## config.mk

```make
export PLATFORM = asap7
export DESIGN_NAME = perf_counter_bank
export DESIGN_NICKNAME = d
export VERILOG_FILES = /design/src/rtl/perf_counter_bank_pkg.sv /design/src/rtl/perf_counter_channel.sv /design/src/rtl/perf_counter_bank.sv
export SDC_FILE = /design/constraint.sdc
export NUM_CORES = 1
export LEC_CHECK = 0
export BUFFER_PORTS_ARGS = -buffer_cell BUFx2_ASAP7_75t_R
export CORE_AREA = 3 3 27.2 39.5
export CORNER = TC
export DETAILED_ROUTE_END_ITERATION = 6
export DIE_AREA = 0 0 30.2 42.5
export GPL_TIMING_DRIVEN = 0
export PLACE_DENSITY_LB_ADDON = 0.15
export SLEW_MARGIN = 20
export SYNTH_ARGS = -nofsm -noshare
export SYNTH_HDL_FRONTEND = slang
export SYNTH_SLANG_ARGS = --single-unit
```

## constraint.sdc

```tcl
# times in ps, capacitances in fF
create_clock -name clk -period 1810 [get_ports clk]
set_input_delay 90.5 -clock clk [delete_from_list [all_inputs] [get_ports clk]]
set_output_delay 90.5 -clock clk [all_outputs]
set_load 1 [all_outputs]
```

## src/rtl/perf_counter_bank_pkg.sv

```systemverilog
// Shared types and defaults for the performance counter bank and its channels.
package PerfCounterTypes;

    localparam int DEF_NUM_CHANNELS  = 8;
    localparam int DEF_COUNTER_WIDTH = 32;
    localparam int DEF_LANES         = 2;
    localparam int DEF_SATURATE      = 1;
    // Widest counter the read-path struct can carry.
    localparam int PCT_MAX_WIDTH     = 64;
    localparam int PCT_IDX_W         = $clog2(DEF_NUM_CHANNELS) + 1;

    typedef enum logic {
        PCM_WRAP     = 1'b0,
        PCM_SATURATE = 1'b1
    } PerfCounterMode;

    typedef logic [PCT_IDX_W-1:0] PerfChannelIndex;

    typedef struct packed {
        logic                     valid;
        logic                     err;
        logic [PCT_MAX_WIDTH-1:0] data;
    } PerfCounterReadPath;

endpackage

```

## src/rtl/perf_counter_channel.sv

```systemverilog
// One event counter: per-cycle lane popcount, (W+1)-bit add, clamp or wrap, sticky overflow.
module perf_counter_channel
    import PerfCounterTypes::*;
#(
    parameter int             COUNTER_WIDTH = DEF_COUNTER_WIDTH,
    parameter int             LANES         = DEF_LANES,
    parameter PerfCounterMode MODE          = PCM_SATURATE
) (
    input  logic                     clk,
    input  logic                     rst,
    input  logic                     enable,
    input  logic                     clear,
    input  logic [LANES-1:0]         events,
    output logic [COUNTER_WIDTH-1:0] count,
    output logic                     overflow
);

    localparam int INC_W = $clog2(LANES + 1);

    logic [INC_W-1:0]         inc;
    logic [COUNTER_WIDTH:0]   sum;
    logic                     carry;

    always_comb begin
        inc = '0;
        if (enable) begin
            for (int l = 0; l < LANES; l++) begin
                inc = inc + INC_W'(events[l]);
            end
        end
    end

    // The extra top bit is the carry-out: it flags both saturation and wrap.
    assign sum   = {1'b0, count} + {{(COUNTER_WIDTH + 1 - INC_W){1'b0}}, inc};
    assign carry = sum[COUNTER_WIDTH];

    always_ff @(posedge clk or posedge rst) begin
        if (rst) begin
            count    <= '0;
            overflow <= 1'b0;
        end else if (clear) begin
            count    <= '0;
            overflow <= 1'b0;
        end else if (carry) begin
            overflow <= 1'b1;
            count    <= (MODE == PCM_SATURATE) ? '1 : sum[COUNTER_WIDTH-1:0];
        end else begin
            count    <= sum[COUNTER_WIDTH-1:0];
        end
    end

endmodule

```

## src/rtl/perf_counter_bank.sv

```systemverilog
// Bank of event counters with a shadow snapshot and a registered 1-cycle read port.
module perf_counter_bank
    import PerfCounterTypes::*;
#(
    parameter int NUM_CHANNELS  = DEF_NUM_CHANNELS,
    parameter int COUNTER_WIDTH = DEF_COUNTER_WIDTH,
    parameter int LANES         = DEF_LANES,
    parameter int SATURATE      = DEF_SATURATE
) (
    input  logic                              clk,
    input  logic                              rst,
    input  logic                              enable,
    input  logic [NUM_CHANNELS*LANES-1:0]     eventIn,
    input  logic                              clear,
    input  logic                              snapReq,
    input  logic                              rdReq,
    input  logic [$clog2(NUM_CHANNELS):0]     rdIndex,
    output logic                              rdValid,
    output logic [COUNTER_WIDTH-1:0]          rdData,
    output logic                              rdErr,
    output logic [NUM_CHANNELS-1:0]           overflow
);

    localparam int             IDX_W = $clog2(NUM_CHANNELS) + 1;
    localparam int             SEL_W = (NUM_CHANNELS > 1) ? $clog2(NUM_CHANNELS) : 1;
    localparam PerfCounterMode MODE  = (SATURATE != 0) ? PCM_SATURATE : PCM_WRAP;
    localparam logic [IDX_W-1:0] NUM_CH_IDX = IDX_W'(NUM_CHANNELS);

    logic [COUNTER_WIDTH-1:0] count  [NUM_CHANNELS];
    logic [COUNTER_WIDTH-1:0] shadow [NUM_CHANNELS];
    PerfCounterReadPath       read_q;
    logic [SEL_W-1:0]         sel;
    logic                     in_range;

    for (genvar c = 0; c < NUM_CHANNELS; c++) begin : g_ch
        perf_counter_channel #(
            .COUNTER_WIDTH (COUNTER_WIDTH),
            .LANES         (LANES),
            .MODE          (MODE)
        ) u_ch (
            .clk      (clk),
            .rst      (rst),
            .enable   (enable),
            .clear    (clear),
            .events   (eventIn[c*LANES +: LANES]),
            .count    (count[c]),
            .overflow (overflow[c])
        );
    end

    // Snapshot takes the counters as registered at cycle start, so a same-cycle clear is not seen.
    always_ff @(posedge clk or posedge rst) begin
        if (rst) begin
            for (int c = 0; c < NUM_CHANNELS; c++) shadow[c] <= '0;
        end else if (snapReq) begin
            for (int c = 0; c < NUM_CHANNELS; c++) shadow[c] <= count[c];
        end
    end

    // Read port: no ready/backpressure. rdReq is sampled every cycle and answered with a one-cycle
    // rdValid pulse next cycle; rdData/rdErr hold their last response while rdValid is low.
    assign sel      = rdIndex[SEL_W-1:0];
    assign in_range = (rdIndex < NUM_CH_IDX);

    always_ff @(posedge clk or posedge rst) begin
        if (rst) begin
            read_q <= '0;
        end else if (rdReq) begin
            read_q.valid <= 1'b1;
            read_q.err   <= ~in_range;
            read_q.data  <= in_range ? PCT_MAX_WIDTH'(shadow[sel]) : '0;
        end else begin
            read_q.valid <= 1'b0;
        end
    end

    if (COUNTER_WIDTH < PCT_MAX_WIDTH) begin : g_pad
        logic unused_pad;
        assign unused_pad = ^read_q.data[PCT_MAX_WIDTH-1:COUNTER_WIDTH];
    end

    assign rdValid = read_q.valid;
    assign rdErr   = read_q.err;
    assign rdData  = read_q.data[COUNTER_WIDTH-1:0];

endmodule

```

==> flow_summary.json, run 1 <==
{
  "dp_cells": 3859,
  "cts_tree": "built",
  "postSynth.asyncResetShare_pct": 100.0,
  "diodes": 0,
  "outcome": "complete, no violations",
  "syn-instance-count": 2960,
  "clock_latency_ps": 107,
  "drv_slew": 0,
  "synth_warnings": 1,
  "vdd_drop_max_v": 0.0007036,
  "drt_iter0_drc": 673,
  "synth_area_leaders": "DFFASRHQNx1 (48%), OA21x2 (8.6%), NAND2x1 (8.3%)",
  "fin_worst_skew_ps": 13.73,
  "switching_share_pct": 31.85,
  "maxSlewHeadroom_pct": 42.38,
  "first_pass_iters": 4,
  "fp.dieW_um": 30.20,
  "timing.final.hold_violations": 0,
  "powerDensity_nw_per_um2": 1282,
  "yosysMostFrequentCell": "DFFASRHQNx1",
  "min_period_ps": 563.8,
  "fp.dieH_um": 42.50,
  "dp_hpwl_um": 8549,
  "cap_violations": 0,
  "wl_per_cell_um": 2.806,
  "io_buffers": 65,
  "whs_ps": 4.773,
  "initial_core_util_pct": 49.87,
  "avgSynthCellArea_um2": 0.1471,
  "required_ps": 1889,
  "seq_area_frac_synth_pct": 48.22,
  "cts_resized": 0,
  "synthFlopType": "DFFASRHQNx1",
  "grt_max_degree": 49,
  "die_area_um2": 1284,
  "synthDominantCellAreaShare_pct": 48.22,
  "ys_ff_latch": 554,
  "fmax_mhz": 1774,
  "p_sw_mw": 0.1999,
  "grt_overflow_total": 0,
  "ant_nets": 0,
  "end_kind": "flop",
  "worst_slew_pin_slew_ps": 184.4,
  "clockRootBuffer": "BUFx8",
  "post_drt_via_cell_ratio": 7.704,
  "cp_top_family": "buffers and inverters",
  "vias": 30150,
  "intPower_mw": 0.4274,
  "rsz0062_at_grt": "false",
  "synth_top_cells_by_count": "DFFASRHQNx1 (554), NAND2x1 (412), OA21x2 (365)",
  "period_share_pct": 31.15,
  "drc": 0,
  "p_leak_nw": 333.5,
  "cts_buffers": 29,
  "grt_pass1_vias": 26950,
  "startpoint_type": "primary input",
  "tns_ps": 0,
  "path_cells": "BUFx2, INVx1, BUFx2, NOR3x1, FAx1, OR5x1, OR3x1, OR4x1, INVx2, BUFx2, OA21x2",
  "combPwrFrac_pct": 17.5,
  "syn_to_final_growth_pct": 12.41,
  "clk_pin_slew_ps": 21,
  "worst_ep_arrival_time_ps": 643,
  "hold_path.class": "in2async",
  "crit_fanout": 10,
  "synthesis.area_um2": 435.6,
  "grtUsageTotal_pct": 9.991,
  "worstSetupPathType": "in2reg",
  "io_pins": 68,
  "path_common_cell": "BUFx2",
  "fillers": 4533,
  "grt_pass1_wl_um": 16080,
  "drive_gt1_share_pct": 29.25,
  "yosys.area.top_type": "DFFASRHQNx1",
  "core_um2": 873.3,
  "pwr-share-clk_pct": 40.7,
  "gp_congestion": 0.6752,
  "finalWirelength_um": 10980,
  "final_nets": 3658,
  "instances_no_fill": 3913,
  "synth_cell_types": 36,
  "power_frac_seq_pct": 41.9,
  "slowest_delay_ps": 79,
  "path_buf_inv": 5,
  "cts.sinks": 554,
  "cts_buffer_depth": 3,
  "htreeDepth": 1,
  "finalSetupViolations": 0,
  "cpMaxStageDelayCell": "BUFx2",
  "placement_rows": 134
}
-- layer usage --
metal	GRT usage (%)	vias to the layer above	wire (µm)
M4	2.447	181	1181
M1	-	10660	-
M2	20.55	17380	3449
M3	22.67	1920	5943
M7	0.004294	-	0
M6	0.07665	0	9
M5	2.490	4	396
-- sequential cells by signal, summed over array words and instances, names as in the netlist --
register            count
g_ch.u_ch.count       256
g_ch.u_ch.overflow      8
rdData                 32
rdErr                   1
rdValid                 1
shadow                256
-- cells by family (layout without fill, tap and decap cells) --
| family | count (synthesis) | in the layout | synth area share (%) |
|---|---|---|---|
| compound gates | 761 | 761 | 19.00 |
| xor+xnor | 149 | 149 | 5.486 |
| fa+ha+maj | 8 | 8 | 0.3749 |
| buf+inv | 558 | 690 | 7.177 |
| flops | 554 | 554 | 48.22 |
| other cells | 1 | 554 | 0.01004 |
| simple gates | 929 | 929 | 19.74 |
-- worst paths after layout --
| check | start | to | slack (ps) | cells past startpoint |
|---|---|---|---|---|
| setup reg to reg | g_ch[1].u_ch.count[0] | g_ch[1].u_ch.count[29] | 1323 | 10 |
| hold / removal | rst | g_ch[1].u_ch.count[22] | 5 | 3 |
| setup / recovery | enable | g_ch[3].u_ch.count[7] | 1246 | 11 |
| max in group asynchronous | rst | g_ch[3].u_ch.count[6] | 1567 | 7 |
| hold reg to reg | g_ch[6].u_ch.overflow | g_ch[6].u_ch.overflow | 58 | 1 |
| min in group clk | rdReq | rdValid | 17 | 2 |
-- power by group through the flow --
stage | Sequential, mW | Clock [mW] | Combinational [mW]
after global placement | 0.273 | 0 | 0.103
after global routing | 0.263 | 0.267 | 0.115
after CTS | 0.263 | 0.257 | 0.109
after floorplan | 0.270 | 0 | 0.0838
final | 0.263 | 0.255 | 0.110
after detailed placement | 0.269 | 0 | 0.108
-- final cells by class --
cell class	instances	area, µm²	share of cell area [%]
tie cells	554	24.23	4.949
clock buffers	47	11.34	2.317
repair buffers	80	10.22	2.088
flip-flops and latches	554	210.0	42.89
well taps	268	7.815	1.596
multi-input cells	1847	194.2	39.68
inverters	354	15.60	3.186
plain buffers	204	15.70	3.207
clock inverters	5	0.4228	0.08636
-- cell usage in the layout, fill, tap and decap left out, drive strengths merged, types with 20 or more instances in the layout --
cell type	n
DFFASRHQN	554
TIEHI	554
NAND2	412
OA21	365
INV	359
BUF	331
OR3	192
OA211	139
AOI21	137
OR4	108
XNOR2	77
XOR2	72
AO21	55
OR2	53
OAI21	49
OR5	40
NOR2	35
AND4	35
AND3	20
-- stage by stage --
stage                     utilization (%)  instance area, µm²  setup slack, ps  total power [mW]
final                               56.06               489.6             1246            0.6276
after global routing                56.06               489.6             1246            0.6448
after CTS                           56.06               489.6             1258            0.6287
after detailed placement            54.70               477.7             1156            0.3771
after global placement              54.08               472.3           -293.9            0.3763
after floorplan                         -               459.8            170.5            0.3538
-- worst reg2reg max path: stages, from the launching register on --
cell and delay (ps):
DFFASRHQNx1 71, INVx1 23, AND3x1 37, FAx1 39, OR5x1 55, BUFx3 27
OR4x1 50, OR3x1 52, INVx2 33, BUFx2 43, OA21x2 33
-- timing repair --
action,4_1_cts,5_1_grt
endpoints found under the setup margin,0,0
hold buffers,2,0
setup buffers,0,0
hold endpoints to repair,14,0
Note: power is estimated with default switching activity, not from simulation.
==> run 2, diff against run 1 <==
==> constraint.sdc (replaced) <==
# times in ps, capacitances in fF
create_clock -name clk -period 485 [get_ports clk]
set_input_delay 24.25 -clock clk [delete_from_list [all_inputs] [get_ports clk]]
set_output_delay 24.25 -clock clk [all_outputs]
set_load 1 [all_outputs]
==> flow_summary.json, run 2 (synthesis results as in run 1) <==
{
  "worst_slew_pin_slew_ps": 283.0,
  "drt_iter0_drc": 731,
  "htreeDepth": 1,
  "rrSetupSlack_ps": 6,
  "fillers": 4559,
  "cpMaxStageDelayCell": "DFFASRHQNx1",
  "outcome": "complete, no violations",
  "fmax_mhz": 2088,
  "path_cells": "INVx1, AND3x1, FAx1, OR5x1, BUFx3, OR4x1, OR3x2, INVx3, BUFx2, OA21x2",
  "grt_overflow_total": 0,
  "layout_common_cells": "DFFASRHQNx1 (554), TIEHIx1 (554), NAND2x1 (412), OA21x2 (365), INVx1 (349)",
  "path_buf_inv": 4,
  "multi_input_area_um2": 194.3,
  "drv_slew": 0,
  "final_area_um2": 490.6,
  "instances_no_fill": 3956,
  "cp_top_family": "simple AND/OR/NAND/NOR gates",
  "wl_per_cell_um": 2.760,
  "ant_nets": 0,
  "fp.dieH_um": 42.50,
  "cts_buffers": 29,
  "worstSetupPathType": "reg2reg",
  "drive_gt1_share_pct": 30.12,
  "first_pass_iters": 6,
  "worstRegToRegCells": 10,
  "end_kind": "flop",
  "post_drt_via_cell_ratio": 7.599,
  "finalWorstSetupSlack_ps": 6.103,
  "grt_pass1_wl_um": 16020,
  "initial_core_util_pct": 49.87,
  "grt_pass1_vias": 27320,
  "io_buffers": 65,
  "timing.final.hold_violations": 0,
  "required_ps": 566,
  "wl_m2_um": 3469,
  "cts.sinks": 554,
  "core_um2": 873.3,
  "cts_tree": "built",
  "hold_path.class": "in2async",
  "grtUsageTotal_pct": 9.915,
  "dr_wl_m4_um": 1111,
  "grt_max_degree": 111,
  "total_power_mw": 2.337,
  "maxSlewHeadroom_pct": 11.55,
  "worstReg2RegStart": "g_ch[1].u_ch.count[0]",
  "startpoint_type": "flop",
  "r2r_end": "g_ch[1].u_ch.count[29]",
  "die_area_um2": 1284,
  "min_period_ps": 478.9,
  "pre_cts_slack_ps": -108.8,
  "dp_cells": 3851,
  "gp_congestion": 0.6562,
  "diodes": 0,
  "fin_worst_skew_ps": 12.96,
  "cts_buffer_depth": 3,
  "worst_ep_arrival_time_ps": 560,
  "regArea_um2": 210.0,
  "drc": 0,
  "final_nets": 3703,
  "tns_ps": 0,
  "vias": 30060,
  "io_pins": 68,
  "vdd_drop_max_v": 0.002656,
  "finalWirelength_um": 10920,
  "clock_latency_ps": 107,
  "rsz0062_at_grt": "false",
  "period_share_pct": 98.74,
  "clockRootBuffer": "BUFx8",
  "dp_hpwl_um": 8414,
  "p_leak_nw": 333.0,
  "syn_to_final_growth_pct": 12.63,
  "dpl_cell_area_um2": 474.7,
  "crit_fanout": 10,
  "powerDensity_nw_per_um2": 4763,
  "finalSetupViolations": 0,
  "placement_rows": 134,
  "cap_violations": 0,
  "slowest_delay_ps": 71,
  "wl_m3_um": 5852,
  "fp.dieW_um": 30.20,
  "clk_pin_slew_ps": 18
}
-- run 2: changes by cell type in the layout (fill, tap and decap cells not counted), moves of 3 or more --
cell	delta
BUFx24	-5
BUFx2	+47
BUFx16f	-3
INVx3	+3
-- run 2: routing by layer --
metal	global-route usage [%]	share of wire [%]	vias to the layer above
M7	0.1117	0.13	-
M1	-	-	10750
M4	2.225	10	188
M5	2.792	4.2	6
M6	0	0.082	2
M3	22.33	54	1802
M2	20.48	32	17320
-- run 2: cell type report --
class / count / area share, %
clock inverters: 10 / 0.2318
inverters: 354 / 3.213
tie cells: 554 / 4.939
flip-flops and latches: 554 / 42.81
clock buffers: 40 / 2.167
well taps: 268 / 1.593
repair buffers: 125 / 2.250
plain buffers: 204 / 3.201
multi-input cells: 1847 / 39.60
-- run 2: per-stage QoR --
step                hold WS, ps  utilization [%]
finish                    5.375            56.18
global route              3.545            56.18
CTS                      0.1295            56.17
detailed placement        32.60            54.35
global placement          31.51            54.09
floorplan                 13.87                -
-- run 2: where the power goes --
part | switching (mW) | internal [mW] | total [mW]
sequential | 0.0360 | 0.944 | 0.980
clock | 0.476 | 0.471 | 0.946
combinational | 0.246 | 0.164 | 0.410
total | 0.758 | 1.58 | 2.34
-- run 2: how the worst max path moves through the flow --
stage	startpoint	end	slack, ps	cells after the start
2_1_floorplan	enable	g_ch[3].u_ch.count[28]	51	10
3_3_place_gp	enable	g_ch[7].u_ch.count[28]	-107	12
3_5_place_dp	enable	g_ch[7].u_ch.count[18]	-109	12
4_1_cts	g_ch[1].u_ch.count[0]	g_ch[1].u_ch.count[16]	2	10
5_1_grt	g_ch[1].u_ch.count[0]	g_ch[1].u_ch.count[29]	5	10
6_report	g_ch[1].u_ch.count[0]	g_ch[1].u_ch.count[29]	6	10
-- run 2: timing repair --
item                                   CTS  global route
setup buffers                            0             0
setup endpoints to repair                6            19
hold buffers                            55             0
endpoints found under the hold margin  180             0
-- run 2: worst register-to-register path, stage delays in order, from the launching register on --
cell and delay, ps:
DFFASRHQNx1 71, INVx1 23, AND3x1 37, FAx1 39
OR5x1 56, BUFx3 27, OR4x1 51, OR3x2 55
INVx3 25, BUFx2 40, OA21x2 32
